<file path="config.mk">
export PLATFORM = ihp-sg13g2
export DESIGN_NAME = booth_seq_mult
export DESIGN_NICKNAME = d
export VERILOG_FILES = /design/src/rtl/booth_pkg.sv /design/src/rtl/booth_pp_gen.sv /design/src/rtl/booth_seq_mult.sv
export SDC_FILE = /design/constraint.sdc
export NUM_CORES = 1
export LEC_CHECK = 0
export ABC_AREA = 1
export ABC_CLOCK_PERIOD_IN_PS = 4690
export BUFFER_PORTS_ARGS = -buffer_cell sg13g2_buf_2
export CORE_UTILIZATION = 30
export CTS_BUF_LIST = sg13g2_buf_8
export DETAILED_ROUTE_END_ITERATION = 10
export HOLD_SLACK_MARGIN = 0.08
export MAX_ROUTING_LAYER = Metal4
export SLEW_MARGIN = 15
export SYNTH_ARGS = -nofsm -noshare
export SYNTH_HDL_FRONTEND = slang
export SYNTH_SLANG_ARGS = --single-unit
</file>
<file path="constraint.sdc">
create_clock -name clk_i -period 4.69 [get_ports clk_i]
set_input_delay 0.469 -clock clk_i [delete_from_list [all_inputs] [get_ports clk_i]]
set_output_delay 0.469 -clock clk_i [all_outputs]
set_load 0.01 [all_outputs]
</file>
<file path="src/rtl/booth_pkg.sv">
// Shared types and constants for the sequential radix-4 Booth multiplier.
package booth_pkg;

    typedef logic [1:0] booth_state_t;

    localparam booth_state_t IDLE = 2'd0;
    localparam booth_state_t CALC = 2'd1;
    localparam booth_state_t DONE = 2'd2;

    // Booth group {b[2i+1], b[2i], b[2i-1]} encodings
    localparam logic [2:0] GRP_ZERO_LO = 3'b000;
    localparam logic [2:0] GRP_PA_LO   = 3'b001;
    localparam logic [2:0] GRP_PA_HI   = 3'b010;
    localparam logic [2:0] GRP_P2A     = 3'b011;
    localparam logic [2:0] GRP_M2A     = 3'b100;
    localparam logic [2:0] GRP_MA_LO   = 3'b101;
    localparam logic [2:0] GRP_MA_HI   = 3'b110;
    localparam logic [2:0] GRP_ZERO_HI = 3'b111;

    // Unsigned needs one extra group to absorb the zero-extended top bits.
    function automatic int booth_iters(input int width, input logic is_signed);
        return is_signed ? (width / 2) : (width / 2 + 1);
    endfunction

endpackage

</file>
<file path="src/rtl/booth_pp_gen.sv">
// Radix-4 Booth partial-product selector; negative terms leave as one's
// complement plus a separate carry bit for the accumulator adder.
module booth_pp_gen
    import booth_pkg::*;
#(
    parameter int WIDTH = 8
) (
    input  logic [WIDTH:0]   a_ext_i,
    input  logic [2:0]       group_i,
    output logic [WIDTH+1:0] pp_o,
    output logic             neg_o
);
    logic [WIDTH+1:0] aWide;
    logic [WIDTH+1:0] aTwice;

    assign aWide  = {a_ext_i[WIDTH], a_ext_i};
    assign aTwice = {a_ext_i, 1'b0};

    always_comb begin
        pp_o  = '0;
        neg_o = 1'b0;
        case (group_i)
            GRP_PA_LO, GRP_PA_HI: pp_o = aWide;
            GRP_P2A:              pp_o = aTwice;
            GRP_M2A: begin
                pp_o  = ~aTwice;
                neg_o = 1'b1;
            end
            GRP_MA_LO, GRP_MA_HI: begin
                pp_o  = ~aWide;
                neg_o = 1'b1;
            end
            default:              pp_o = '0;
        endcase
    end

endmodule

</file>
<file path="src/rtl/booth_seq_mult.sv">
// Sequential radix-4 Booth multiplier: one partial product per clock into a
// 2*WIDTH accumulator, signed or unsigned operands selected per transaction.
module booth_seq_mult
    import booth_pkg::*;
#(
    parameter int WIDTH = 8
) (
    input  logic               clk_i,
    input  logic               rst_i,
    input  logic               in_valid_i,
    output logic               in_ready_o,
    input  logic [WIDTH-1:0]   a_i,
    input  logic [WIDTH-1:0]   b_i,
    input  logic               is_signed_i,
    output logic               out_valid_o,
    input  logic               out_ready_i,
    output logic [2*WIDTH-1:0] p_o
);
    localparam int IDXW = $clog2(WIDTH / 2 + 2);
    localparam int PW   = 2 * WIDTH;

    booth_state_t     state_q, state_d;
    logic [WIDTH:0]   a_q, a_d;
    logic [WIDTH+2:0] b_q, b_d;
    logic             signed_q, signed_d;
    logic [IDXW-1:0]  idx_q, idx_d;
    logic [PW-1:0]    acc_q, acc_d;

    logic [WIDTH+1:0] pp;
    logic             ppNeg;
    logic [PW-1:0]    ppExt, ppShift, lowFill, addend;
    logic [IDXW:0]    shamt;
    logic [IDXW-1:0]  lastIdx;
    logic             extA, extB;

    // b_q holds {b extended, b[-1]=0} and shifts right two bits per group,
    // so the current group is always its three lowest bits.
    booth_pp_gen #(.WIDTH(WIDTH)) u_pp_gen (
        .a_ext_i (a_q),
        .group_i (b_q[2:0]),
        .pp_o    (pp),
        .neg_o   (ppNeg)
    );

    assign extA    = is_signed_i & a_i[WIDTH-1];
    assign extB    = is_signed_i & b_i[WIDTH-1];
    assign shamt   = {idx_q, 1'b0};
    assign ppExt   = {{(PW - WIDTH - 2){pp[WIDTH+1]}}, pp};
    assign ppShift = ppExt << shamt;
    assign lowFill = ~({PW{1'b1}} << shamt);
    // Filling the shifted-in zeros with ones keeps the whole term a one's
    // complement, so the +1 carry belongs at accumulator bit 0.
    assign addend  = ppNeg ? (ppShift | lowFill) : ppShift;
    assign lastIdx = IDXW'(booth_iters(WIDTH, signed_q) - 1);

    always_comb begin
        state_d  = state_q;
        a_d      = a_q;
        b_d      = b_q;
        signed_d = signed_q;
        idx_d    = idx_q;
        acc_d    = acc_q;
        case (state_q)
            IDLE: begin
                if (in_valid_i) begin
                    a_d      = {extA, a_i};
                    b_d      = {extB, extB, b_i, 1'b0};
                    signed_d = is_signed_i;
                    idx_d    = '0;
                    acc_d    = '0;
                    state_d  = CALC;
                end
            end
            CALC: begin
                acc_d = acc_q + addend + PW'(ppNeg);
                b_d   = {{2{b_q[WIDTH+2]}}, b_q[WIDTH+2:2]};
                idx_d = idx_q + IDXW'(1);
                if (idx_q == lastIdx) begin
                    state_d = DONE;
                end
            end
            DONE: begin
                if (out_ready_i) begin
                    state_d = IDLE;
                end
            end
            default: state_d = IDLE;
        endcase
    end

    always_ff @(posedge clk_i) begin
        if (rst_i) begin
            state_q  <= IDLE;
            a_q      <= '0;
            b_q      <= '0;
            signed_q <= 1'b0;
            idx_q    <= '0;
            acc_q    <= '0;
        end else begin
            state_q  <= state_d;
            a_q      <= a_d;
            b_q      <= b_d;
            signed_q <= signed_d;
            idx_q    <= idx_d;
            acc_q    <= acc_d;
        end
    end

    assign in_ready_o  = (state_q == IDLE);
    assign out_valid_o = (state_q == DONE);
    assign p_o         = acc_q;

endmodule

</file>
==> summary.md, run 1 <==
| Metric | Value |
|---|---|
| Worst-case clock skew | `roughly 0.003 ns` |
| Quantity of I/O buffers inserted on ports | `38` |
| Number of cells in the design after placement | `around 550` |
| Peak supply drop | `approximately 0.0034 V` |
| Max-cap viol count | `0` |
| Setup violations, final | `0` |
| Switching part of the total | `0.287` |
| Worst-Skew Late Latency | `0.17 ns` |
| Final WL | `11500 um` |
| Startpoint type of the worst setup path | `register` |
| Slowest stage cell on the critical path | `sg13g2_dfrbpq_1` |
| Share of the synthesized area in the top cell type | `0.353` |
| Unrepaired setup endpoints after global routing | `false` |
| Floorplan die width | `between 150 and 200 um` |
| Post-synthesis cell type count | `30` |
| Simple-gate portion of the synthesized area | `0.303` |
| Post-synthesis xor/xnor area fraction | `0.0149` |
| Fraction of layout instances using a drive strength above 1 | `0.155` |
| Post-placement setup slack | `around 2.1 ns` |
| Via count of the routed design | `3210` |
| Count of nets after finishing | `between 500 and 600` |
| Die Outline Area | `between 30000 and 40000 um2` |
| Max Buffers Root-to-Sink | `2` |
| Leakage Power | `a little under 0.8 uW` |
| # H-tree levels | `3` |
| Flip-flop cell with the highest count after synthesis | `sg13g2_dfrbpq_1` |
| Placer congestion estimate | `between 0.5 and 0.6` |
| Largest family of logic cells by synthesized area | `simple AND/OR/NAND/NOR gates` |
| Top cells by count, synth | `97 x sg13g2_nand2_1, 70 x sg13g2_a21oi_1, 56 x sg13g2_o21ai_1` |
| Antenna diode count | `0` |
| Cells taking the most area after synthesis | `sg13g2_dfrbpq_1 35%, sg13g2_nand2_1 12%, sg13g2_a21oi_1 11%` |
| Data required time of the critical path | `roughly 4.7 ns` |
| Portion of the post-synthesis area used by sequential elements | `0.353` |
| Tcrit/Tclk final | `0.562` |
| Global-route wire length before repair | `19000 um` |
| Post-cts resize count | `0` |
| Mean area per synthesized cell | `around 12 um2` |
| Total CTS buffers | `9` |
| Share of cell area taken by muxes after synthesis | `0` |
| CP arrival | `2.68 ns` |
| Post-synthesis instance area | `between 5000 and 6000 um2` |
| Clock root buffer | `sg13g2_buf_8` |
| Routed via count divided by cell count | `5.67` |
| Post-cts hold buffer count | `0` |
| CTS sink count | `42` |
| Final antenna-violating net count | `0` |
| Clock tree from TritonCTS | `built` |
| TNS Setup | `0 ns` |
| Number of well-tap cells placed | `0` |
| Post-synthesis compound-gate area fraction | `0.226` |
| Shortest period the worst path allows | `~2.6 ns` |
| Number of pins with negative max-slew slack in the final report | `0` |
| Result of the run | `finished clean` |
| Via count of the first global-routing pass | `3203` |
| Clock group share of total power | `0.225` |
| Post-detailed-route DRC marker count | `0` |
| Std cell rows | `36` |
| Number of hold violations in the final report | `0` |
| Count of TritonRoute iterations in the first routing pass | `4` |
| Worst slew pin tran | `roughly 0.30 ns` |
| Number of stages on the worst hold path | `2` |
| Antenna violations before repair | `0` |
| Internal power contribution | `~790 uW` |
| Register share of total power | `0.505` |
| Maximum fanout along the worst path | `6` |
| Final instance count without filler cells | `566` |
| Initial detailed-routing violation count | `about 170` |
| Instance area at placement | `6330 um2` |
| Classification of the worst setup path | `register to register` |
| Total half-perimeter wirelength after legalization and detailed placement | `between 9000 and 10000 um` |
| Flip-flop and latch count after synthesis | `42` |
| Share of power burned in combinational logic | `0.270` |
| Global Route Usage Sum | `0.0733` |
| Worst rel slew slack | `0.881` |
| Vert. Die Dim | `~170 um` |
| Post-route cell area | `approximately 6600 um2` |
| Length in cells of the worst reg-to-reg path | `29` |
| Starting utilization of the core area | `0.309` |
| Post-Syn Instances | `472` |
| Clock-pin slew on the worst setup and hold paths | `~0.03 ns` |
| Pins over their fanout limit | `0` |
| Pin count of the biggest net entering global routing | `9` |
| Post-CTS setup buffers | `0` |
| Switching power of the nets | `about 320 uW` |
| Drt wl/cell | `roughly 20 um` |
| Power density normalized to cell area | `168 nW/um2` |
| Fmax | `379 MHz` |
| Largest area contributor in the netlist | `sg13g2_dfrbpq_1` |
| Area growth from synthesis to final layout | `12.8%` |
| Maximum single-stage delay on the critical path | `approximately 0.31 ns` |
| Number of primary I/O pins | `39` |
| Path class of the lowest-slack min-delay path | `register to register` |
| Area of the placeable core | `approximately 19000 um2` |
| Worst setup slack after layout | `2.05 ns` |
| Leading cell type by number of instances after synthesis | `sg13g2_nand2_1` |
| Synthesis warning total | `1` |
| Total congestion overflow | `0` |
| Post-layout power | `1110 uW` |
| Most frequent cell on the critical path | `sg13g2_nand2_2` |
| Nature of the critical path endpoint | `register` |
-- final cells by class --
| cell class | count | area (um2) |
|---|---|---|
| inverter | 52 | 305 |
| timing repair buffer | 59 | 497 |
| multi-input combinational | 356 | 3170 |
| tie | 42 | 305 |
| clock buffer | 9 | 212 |
| clock inverter | 6 | 32.7 |
| fill | 1334 | 12300 |
| sequential | 42 | 2060 |
-- cell usage in the layout (no fill, tap or decap), types with 5 or more instances in the layout --
cell / synthesis / routed
sg13g2_nand3_1: 28 / 28
sg13g2_nand2_1: 97 / 97
sg13g2_nand3b_1: 5 / 5
sg13g2_nor2_1: 30 / 30
sg13g2_buf_2: 0 / 38
sg13g2_dfrbpq_1: 42 / 42
sg13g2_nand2_2: 24 / 24
sg13g2_buf_8: 5 / 9
sg13g2_a221oi_1: 5 / 5
sg13g2_o21ai_1: 56 / 56
sg13g2_nor2b_1: 8 / 8
sg13g2_tiehi: 1 / 42
sg13g2_inv_1: 46 / 52
sg13g2_a21oi_1: 70 / 70
sg13g2_buf_1: 12 / 21
sg13g2_inv_2: 5 / 5
-- layer usage --
layer	global-route usage	part of all wire	up-vias	wire, um
Metal5	-	0	-	0
Metal4	0.00104	0.031	0	362
Metal3	0.0817	0.43	62	4960
Metal2	0.134	0.54	1427	6200
Metal1	-	-	1721	-
-- cell families after synthesis --
logic type | count (synthesis)
buffers and inverters | 73
XOR/XNOR | 6
other | 1
flip-flops | 42
AO/OA/AOI/OAI | 139
AND/OR/NAND/NOR | 211
-- registers in the layout (all words and copies together) (netlist names) --
register	flops
signed_q	1
state_q	2
p_o	16
idx_q	3
b_q	11
a_q	9
-- power by group through the flow --
stage / Sequential, uW / Clock, uW / Combinational [uW]
after global placement: 561 / 0 / 289
after detailed placement: 562 / 0 / 296
after floorplan: 557 / 0 / 236
final: 558 / 249 / 298
after CTS: 558 / 258 / 298
after global routing: 561 / 274 / 337
-- critical path: cells and delay by family, from the launching register on --
family / cells / cell delay, ns
AO/OA/AOI/OAI: 2 / 0.16
XOR/XNOR: 1 / 0.19
buffers and inverters: 1 / 0.06
flip-flops: 1 / 0.31
AND/OR/NAND/NOR: 25 / 1.78
-- stage by stage --
step | utilization | hold WS (ns)
3_3_place_gp | 0.336 | 0.277
2_1_floorplan | - | 0.271
3_5_place_dp | 0.336 | 0.292
4_1_cts | 0.349 | 0.301
6_report | 0.349 | 0.295
5_1_grt | 0.349 | 0.328
-- worst paths after layout --
path         slack (ns)    from      end
min                0.30  b_q[4]   b_q[4]
max reg2reg        2.05  b_q[2]  p_o[15]
min reg2reg        0.30  b_q[4]   b_q[4]
max                2.05  b_q[2]  p_o[15]
Note: power is estimated with default switching activity, not from simulation.
==> inputs of run 2 (changes only) <==
Settings changed: ABC_CLOCK_PERIOD_IN_PS 4690 to 2600.
Clock period 4.69 ns to 2.6 ns, I/O delays scaled along.
==> run 2 against run 1 <==
  * The run now ends with negative setup slack unresolved
  * Wire length rose by 8.4%
  * Via count rose by 8.0%
  * Maximum frequency rose by 0.70%
  * Critical path type unchanged
==> summary.md, run 2 (same netlist as run 1, synthesis figures left out) <==
| Metric | Value |
|---|---|
| Result of the run | `finished with violations` |
| Failing checks | `negative setup slack` |
| Path class of the lowest-slack min-delay path | `input port to register` |
| Crit. Startpoint | `b_q[2]` |
| Leading cell types in the layout, fill and taps excluded | `93 x sg13g2_nand2_1, 76 x sg13g2_buf_1, 68 x sg13g2_a21oi_1, 56 x sg13g2_o21ai_1, 52 x sg13g2_inv_1` |
| Slowest stage cell on the critical path | `sg13g2_dfrbpq_2` |
| Post-placement setup slack | `-0.0559 ns (-2.14 ns)` |
| Number of well-tap cells placed | `0 (unchanged)` |
| Maximum single-stage delay on the critical path | `0.23 ns (-0.08 ns)` |
| Most frequent cell on the critical path | `sg13g2_buf_1` |
| Routed via count divided by cell count | `5.57 (-1.8%)` |
| Shortest period the worst path allows | `2.62 ns (-0.0183 ns)` |
| Post-cts hold buffer count | `0 (unchanged)` |
| Startpoint type of the worst setup path | `register` |
| Clock root buffer | `sg13g2_buf_8` |
| Starting utilization of the core area | `0.309 (unchanged)` |
| Max Buffers Root-to-Sink | `2 (unchanged)` |
| Vert. Die Dim | `174 um (unchanged)` |
| Post-detailed-route DRC marker count | `0 (unchanged)` |
| Final antenna-violating net count | `0 (unchanged)` |
| Clock-pin slew on the worst setup and hold paths | `0.03 ns (about the same)` |
| Total half-perimeter wirelength after legalization and detailed placement | `9240 um (-0.24%)` |
| Destination of the critical timing path | `p_o[3]` |
| Antenna diode count | `0 (unchanged)` |
| CP arrival | `2.67 ns (about the same)` |
| Setup violations, final | `1 (+1)` |
| Fmax | `382 MHz (+0.70%)` |
| Fin util | `0.373 (+0.0240)` |
| Total congestion overflow | `0 (unchanged)` |
| Total CTS buffers | `9 (unchanged)` |
| Flip-flop count of the largest register, all copies and words added | `16 (unchanged)` |
| Antenna violations before repair | `0 (unchanged)` |
| Global-route wire length before repair | `18900 um (-0.26%)` |
| Minimum hold slack | `0.274 ns (-0.0216 ns)` |
| Reg-to-Reg Start | `b_q[2]` |
| Die Outline Area | `30400 um2 (unchanged)` |
| TNS Setup | `-0.0174 ns (-0.0174 ns)` |
| Data required time of the critical path | `2.65 ns (-2.09 ns)` |
| Reg-to-reg endpoint | `p_o[3]` |
| Fraction of layout instances using a drive strength above 1 | `0.162 (+0.00664)` |
| Pins over their fanout limit | `0 (unchanged)` |
| Count of TritonRoute iterations in the first routing pass | `4 (unchanged)` |
| Worst-Skew Late Latency | `0.18 ns (about the same)` |
| Peak supply drop | `0.00423 V (+23%)` |
| Max-cap viol count | `0 (unchanged)` |
| Maximum fanout along the worst path | `5 (-1)` |
| Drt wl/cell | `20.0 um (-1.5%)` |
| Worst-case clock skew | `0.00248 ns (-0.000492 ns)` |
| Clock tree from TritonCTS | `built` |
| Unrepaired setup endpoints after global routing | `true` |
| Area growth from synthesis to final layout | `20.6%` |
| Power density normalized to cell area | `293 nW/um2 (+75%)` |
| Std cell rows | `36 (unchanged)` |
| # H-tree levels | `3 (unchanged)` |
| Worst setup slack after layout | `-0.0174 ns (-2.07 ns)` |
| Metal2 WL | `6690 um (+7.8%)` |
| Number of pins with negative max-slew slack in the final report | `0 (unchanged)` |
| Nature of the critical path endpoint | `register` |
| Area of the placeable core | `18900 um2 (unchanged)` |
| CTS sink count | `42 (unchanged)` |
| Leakage Power | `0.759 uW (-2.4%)` |
| Placer congestion estimate | `0.594 (+0.52%)` |
| Worst rel slew slack | `0.885 (+0.00355)` |
| Worst slew pin tran | `0.289 ns (-0.00890 ns)` |
| Pin count of the biggest net entering global routing | `9 (unchanged)` |
| Via count of the first global-routing pass | `3177 (-0.81%)` |
| Length in cells of the worst reg-to-reg path | `29 (unchanged)` |
| Final WL | `12500 um (+8.4%)` |
| Number of primary I/O pins | `39 (unchanged)` |
| Number of hold violations in the final report | `0 (unchanged)` |
| Most common library cell in the layout ignoring fill and taps | `sg13g2_nand2_1` |
| Floorplan die width | `174 um (unchanged)` |
| Via count of the routed design | `3468 (+8.0%)` |
| Tcrit/Tclk final | `1.01 (+0.445)` |
| Quantity of I/O buffers inserted on ports | `38 (unchanged)` |
| Count of nets after finishing | `640 (+9.8%)` |
| Metal4 WL | `635 um (+75%)` |
| Initial detailed-routing violation count | `208 (+25%)` |
| Metal3 WL | `5170 um (+4.2%)` |
| Classification of the worst setup path | `register to register` |
| R2R Setup Slk | `-0.02 ns (-2.07 ns)` |
| Global Route Usage Sum | `0.0740 (+0.000673)` |
-- run 2: critical path, delay by kind of cell, from the launching register on --
family / cells / cell delay, ns
AOI/OAI and AO/OA: 6 / 0.48
buffers and inverters: 17 / 1.20
DFF: 1 / 0.23
and+or+nand+nor: 6 / 0.56
-- run 2: layout make-up --
cell class | count | area, um2
fill | 1291 | 11800
multi-input combinational | 356 | 3200
tie | 42 | 305
clock inverter | 6 | 32.7
timing repair buffer | 116 | 914
sequential | 42 | 2060
inverter | 52 | 305
clock buffer | 9 | 212
-- run 2: how the worst min path moves through the flow --
stage	cells past startpoint	slack, ns	end	from
2_1_floorplan	2	0.27	b_q[4]	b_q[4]
3_3_place_gp	2	0.28	b_q[4]	b_q[4]
3_5_place_dp	2	0.29	b_q[4]	b_q[4]
4_1_cts	3	0.26	a_q[8]	a_i[7]
5_1_grt	3	0.28	a_q[7]	a_i[7]
6_report	3	0.27	a_q[8]	a_i[7]
-- run 2: what timing repair did --
item	in CTS	in global routing
pin swaps	1	11
setup buffers	1	52
resized for setup	1	10
hold endpoints to repair	0	0
setup endpoints to repair	2	4
-- run 2: per-stage QoR --
step | cell area (um2) | total power [uW] | cells
2_1_floorplan | 6130 | 1430 | 513
5_1_grt | 7030 | 2190 | 623
3_5_place_dp | 6360 | 1550 | 555
6_report | 7030 | 2060 | 623
3_3_place_gp | 6360 | 1540 | 555
4_1_cts | 6620 | 2020 | 571
-- run 2: metal layers --
layer	part of all wire	global-route usage	vias to the layer above
Metal5	0	-	-
Metal4	0.051	0.00149	0
Metal3	0.41	0.0805	111
Metal2	0.54	0.138	1516
Metal1	-	-	1841
-- run 2: report_power, final --
part	switching, uW	internal (uW)
Clock	191	261
Sequential	36.8	970
Combinational	375	227
Total	603	1460
==> inputs of run 3 (changes only) <==
Settings changed: CORE_UTILIZATION 30 to 61, PLACE_DENSITY from default to 0.84.
==> run 3 against run 2 <==
  * The run still ends with negative setup slack unresolved
  * First-iteration DRC count increased by 19%
  * Clock power decreased by 3%
  * Sequential power about the same
==> summary.md, run 3 (same netlist as run 1, synthesis figures left out) <==
| Metric | Value |
|---|---|
| Initial detailed-routing violation count | `248 (+19%)` |
| Leading cell types in the layout, fill and taps excluded | `96 x sg13g2_nand2_1, 67 x sg13g2_a21oi_1, 58 x sg13g2_buf_1, 56 x sg13g2_o21ai_1, 52 x sg13g2_inv_1` |
| Via count of the routed design | `3429 (-1.1%)` |
| Leakage Power | `0.182 uW (-76%)` |
| Crit path max-delay family | `simple AND/OR/NAND/NOR gates` |
| # H-tree levels | `3 (unchanged)` |
| Vert. Die Dim | `133 um (-24%)` |
| Most common library cell in the layout ignoring fill and taps | `sg13g2_nand2_1` |
| Worst slew pin tran | `0.327 ns (+0.0384 ns)` |
| Number of well-tap cells placed | `0 (unchanged)` |
| CP arrival | `2.70 ns (+0.03 ns)` |
| Number of buffer and inverter stages on the critical path | `2 (-15)` |
| CTS sink count | `42 (unchanged)` |
| Data required time of the critical path | `2.65 ns (about the same)` |
| Total CTS buffers | `9 (unchanged)` |
| Placer congestion estimate | `0.609 (+2.5%)` |
| Fraction of layout instances using a drive strength above 1 | `0.159 (-0.00318)` |
| Post-detailed-route DRC marker count | `0 (unchanged)` |
| Number of primary I/O pins | `39 (unchanged)` |
| Clock-pin slew on the worst setup and hold paths | `0.03 ns (about the same)` |
| Number of pins with negative max-slew slack in the final report | `0 (unchanged)` |
| Startpoint type of the worst setup path | `register` |
| Drt wl/cell | `19.5 um (-2.9%)` |
| Tcrit/Tclk final | `1.02 (+0.0126)` |
| Area of the placeable core | `9210 um2 (-51%)` |
| Maximum single-stage delay on the critical path | `0.23 ns (about the same)` |
| Worst-case clock skew | `0.00484 ns (+0.00236 ns)` |
| Fmax | `377 MHz (-1.2%)` |
| Classification of the worst setup path | `register to register` |
| Global Route Usage Sum | `0.123 (+0.0486)` |
| Power density normalized to cell area | `296 nW/um2 (+1.1%)` |
| Max Buffers Root-to-Sink | `2 (unchanged)` |
| Final WL | `11800 um (-5.9%)` |
| Global-route wire length before repair | `18100 um (-4.2%)` |
| Flip-flop count of the largest register, all copies and words added | `16 (unchanged)` |
| Post-cts hold buffer count | `0 (unchanged)` |
| Total congestion overflow | `0 (unchanged)` |
| Clock root buffer | `sg13g2_buf_8` |
| Total half-perimeter wirelength after legalization and detailed placement | `8670 um (-6.2%)` |
| Count of TritonRoute iterations in the first routing pass | `4 (unchanged)` |
| Quantity of I/O buffers inserted on ports | `38 (unchanged)` |
| Instance area at placement | `6340 um2 (-0.34%)` |
| Unrepaired setup endpoints after global routing | `true` |
| Post-layout power | `2040 uW (-0.90%)` |
| Maximum fanout along the worst path | `5 (unchanged)` |
| Worst setup slack after layout | `-0.0501 ns (-0.0327 ns)` |
| TNS Setup | `-0.0784 ns (-0.0610 ns)` |
| Die Outline Area | `17600 um2 (-42%)` |
| Clock tree from TritonCTS | `built` |
| Setup violations, final | `2 (+1)` |
| Std cell rows | `25 (-31%)` |
| Nature of the critical path endpoint | `register` |
| Via count of the first global-routing pass | `3261 (+2.6%)` |
| Failing checks | `negative setup slack` |
| Worst-Skew Late Latency | `0.17 ns (about the same)` |
| Path class of the lowest-slack min-delay path | `input port to register` |
| Result of the run | `finished with violations` |
| Floorplan die width | `133 um (-24%)` |
| Most frequent cell on the critical path | `sg13g2_nand2_2` |
| Routed via count divided by cell count | `5.68 (+2.0%)` |
| Starting utilization of the core area | `0.633 (+0.324)` |
| Fin util | `0.749 (+0.376)` |
| Peak supply drop | `0.00804 V (+90%)` |
| Shortest period the worst path allows | `2.65 ns (+0.0327 ns)` |
| Pin count of the biggest net entering global routing | `9 (unchanged)` |
| Antenna violations before repair | `0 (unchanged)` |
| Final antenna-violating net count | `0 (unchanged)` |
| Antenna diode count | `0 (unchanged)` |
| Worst rel slew slack | `0.869 (-0.0153)` |
| Pins over their fanout limit | `0 (unchanged)` |
| Area growth from synthesis to final layout | `18.2%` |
| Count of nets after finishing | `621 (-3.0%)` |
| Slowest stage cell on the critical path | `sg13g2_dfrbpq_2` |
| Number of hold violations in the final report | `0 (unchanged)` |
| Max-cap viol count | `0 (unchanged)` |
| Post-route cell area | `6900 um2 (-1.9%)` |
## run 3: final timing paths
check              start       to  slack [ns]  cells after the start
setup / recovery  b_q[2]  p_o[14]       -0.05                     26
hold / removal     rst_i   p_o[3]        0.25                      2
setup reg to reg  b_q[2]  p_o[14]       -0.05                     26
hold reg to reg   b_q[8]   b_q[8]        0.29                      2
## run 3: timing repair
action	CTS	global route
setup endpoints to repair	2	5
gates resized for setup	1	7
pin swaps	1	17
setup buffers	1	36
## run 3: report_power, final
part,internal (uW),total (uW),switching (uW)
registers,970,1010,38.4
logic,222,594,372
clock network,261,441,179
## run 3: layout make-up
type                       count  area, um2
multi-input combinational    356       3190
timing repair buffer          97        789
clock inverter                 6       32.7
tie                           42        305
clock buffer                   9        212
fill                         436       2310
sequential                    42       2060
inverter                      52        305
## run 3: metrics by stage
step	setup WS [ns]	cells	hold slack, ns
after floorplan	0.336	513	0.271
after global placement	0.0674	552	0.281
after detailed placement	-0.0361	552	0.291
after CTS	0.0120	568	0.245
after global routing	-0.198	604	0.248
final	-0.0501	604	0.250
## run 3: routing by layer
layer	GRT usage	part of all wire	wire length [um]
Metal2	0.225	0.51	5980
Metal3	0.137	0.42	4940
Metal4	0.000801	0.071	834
Metal5	-	0	0
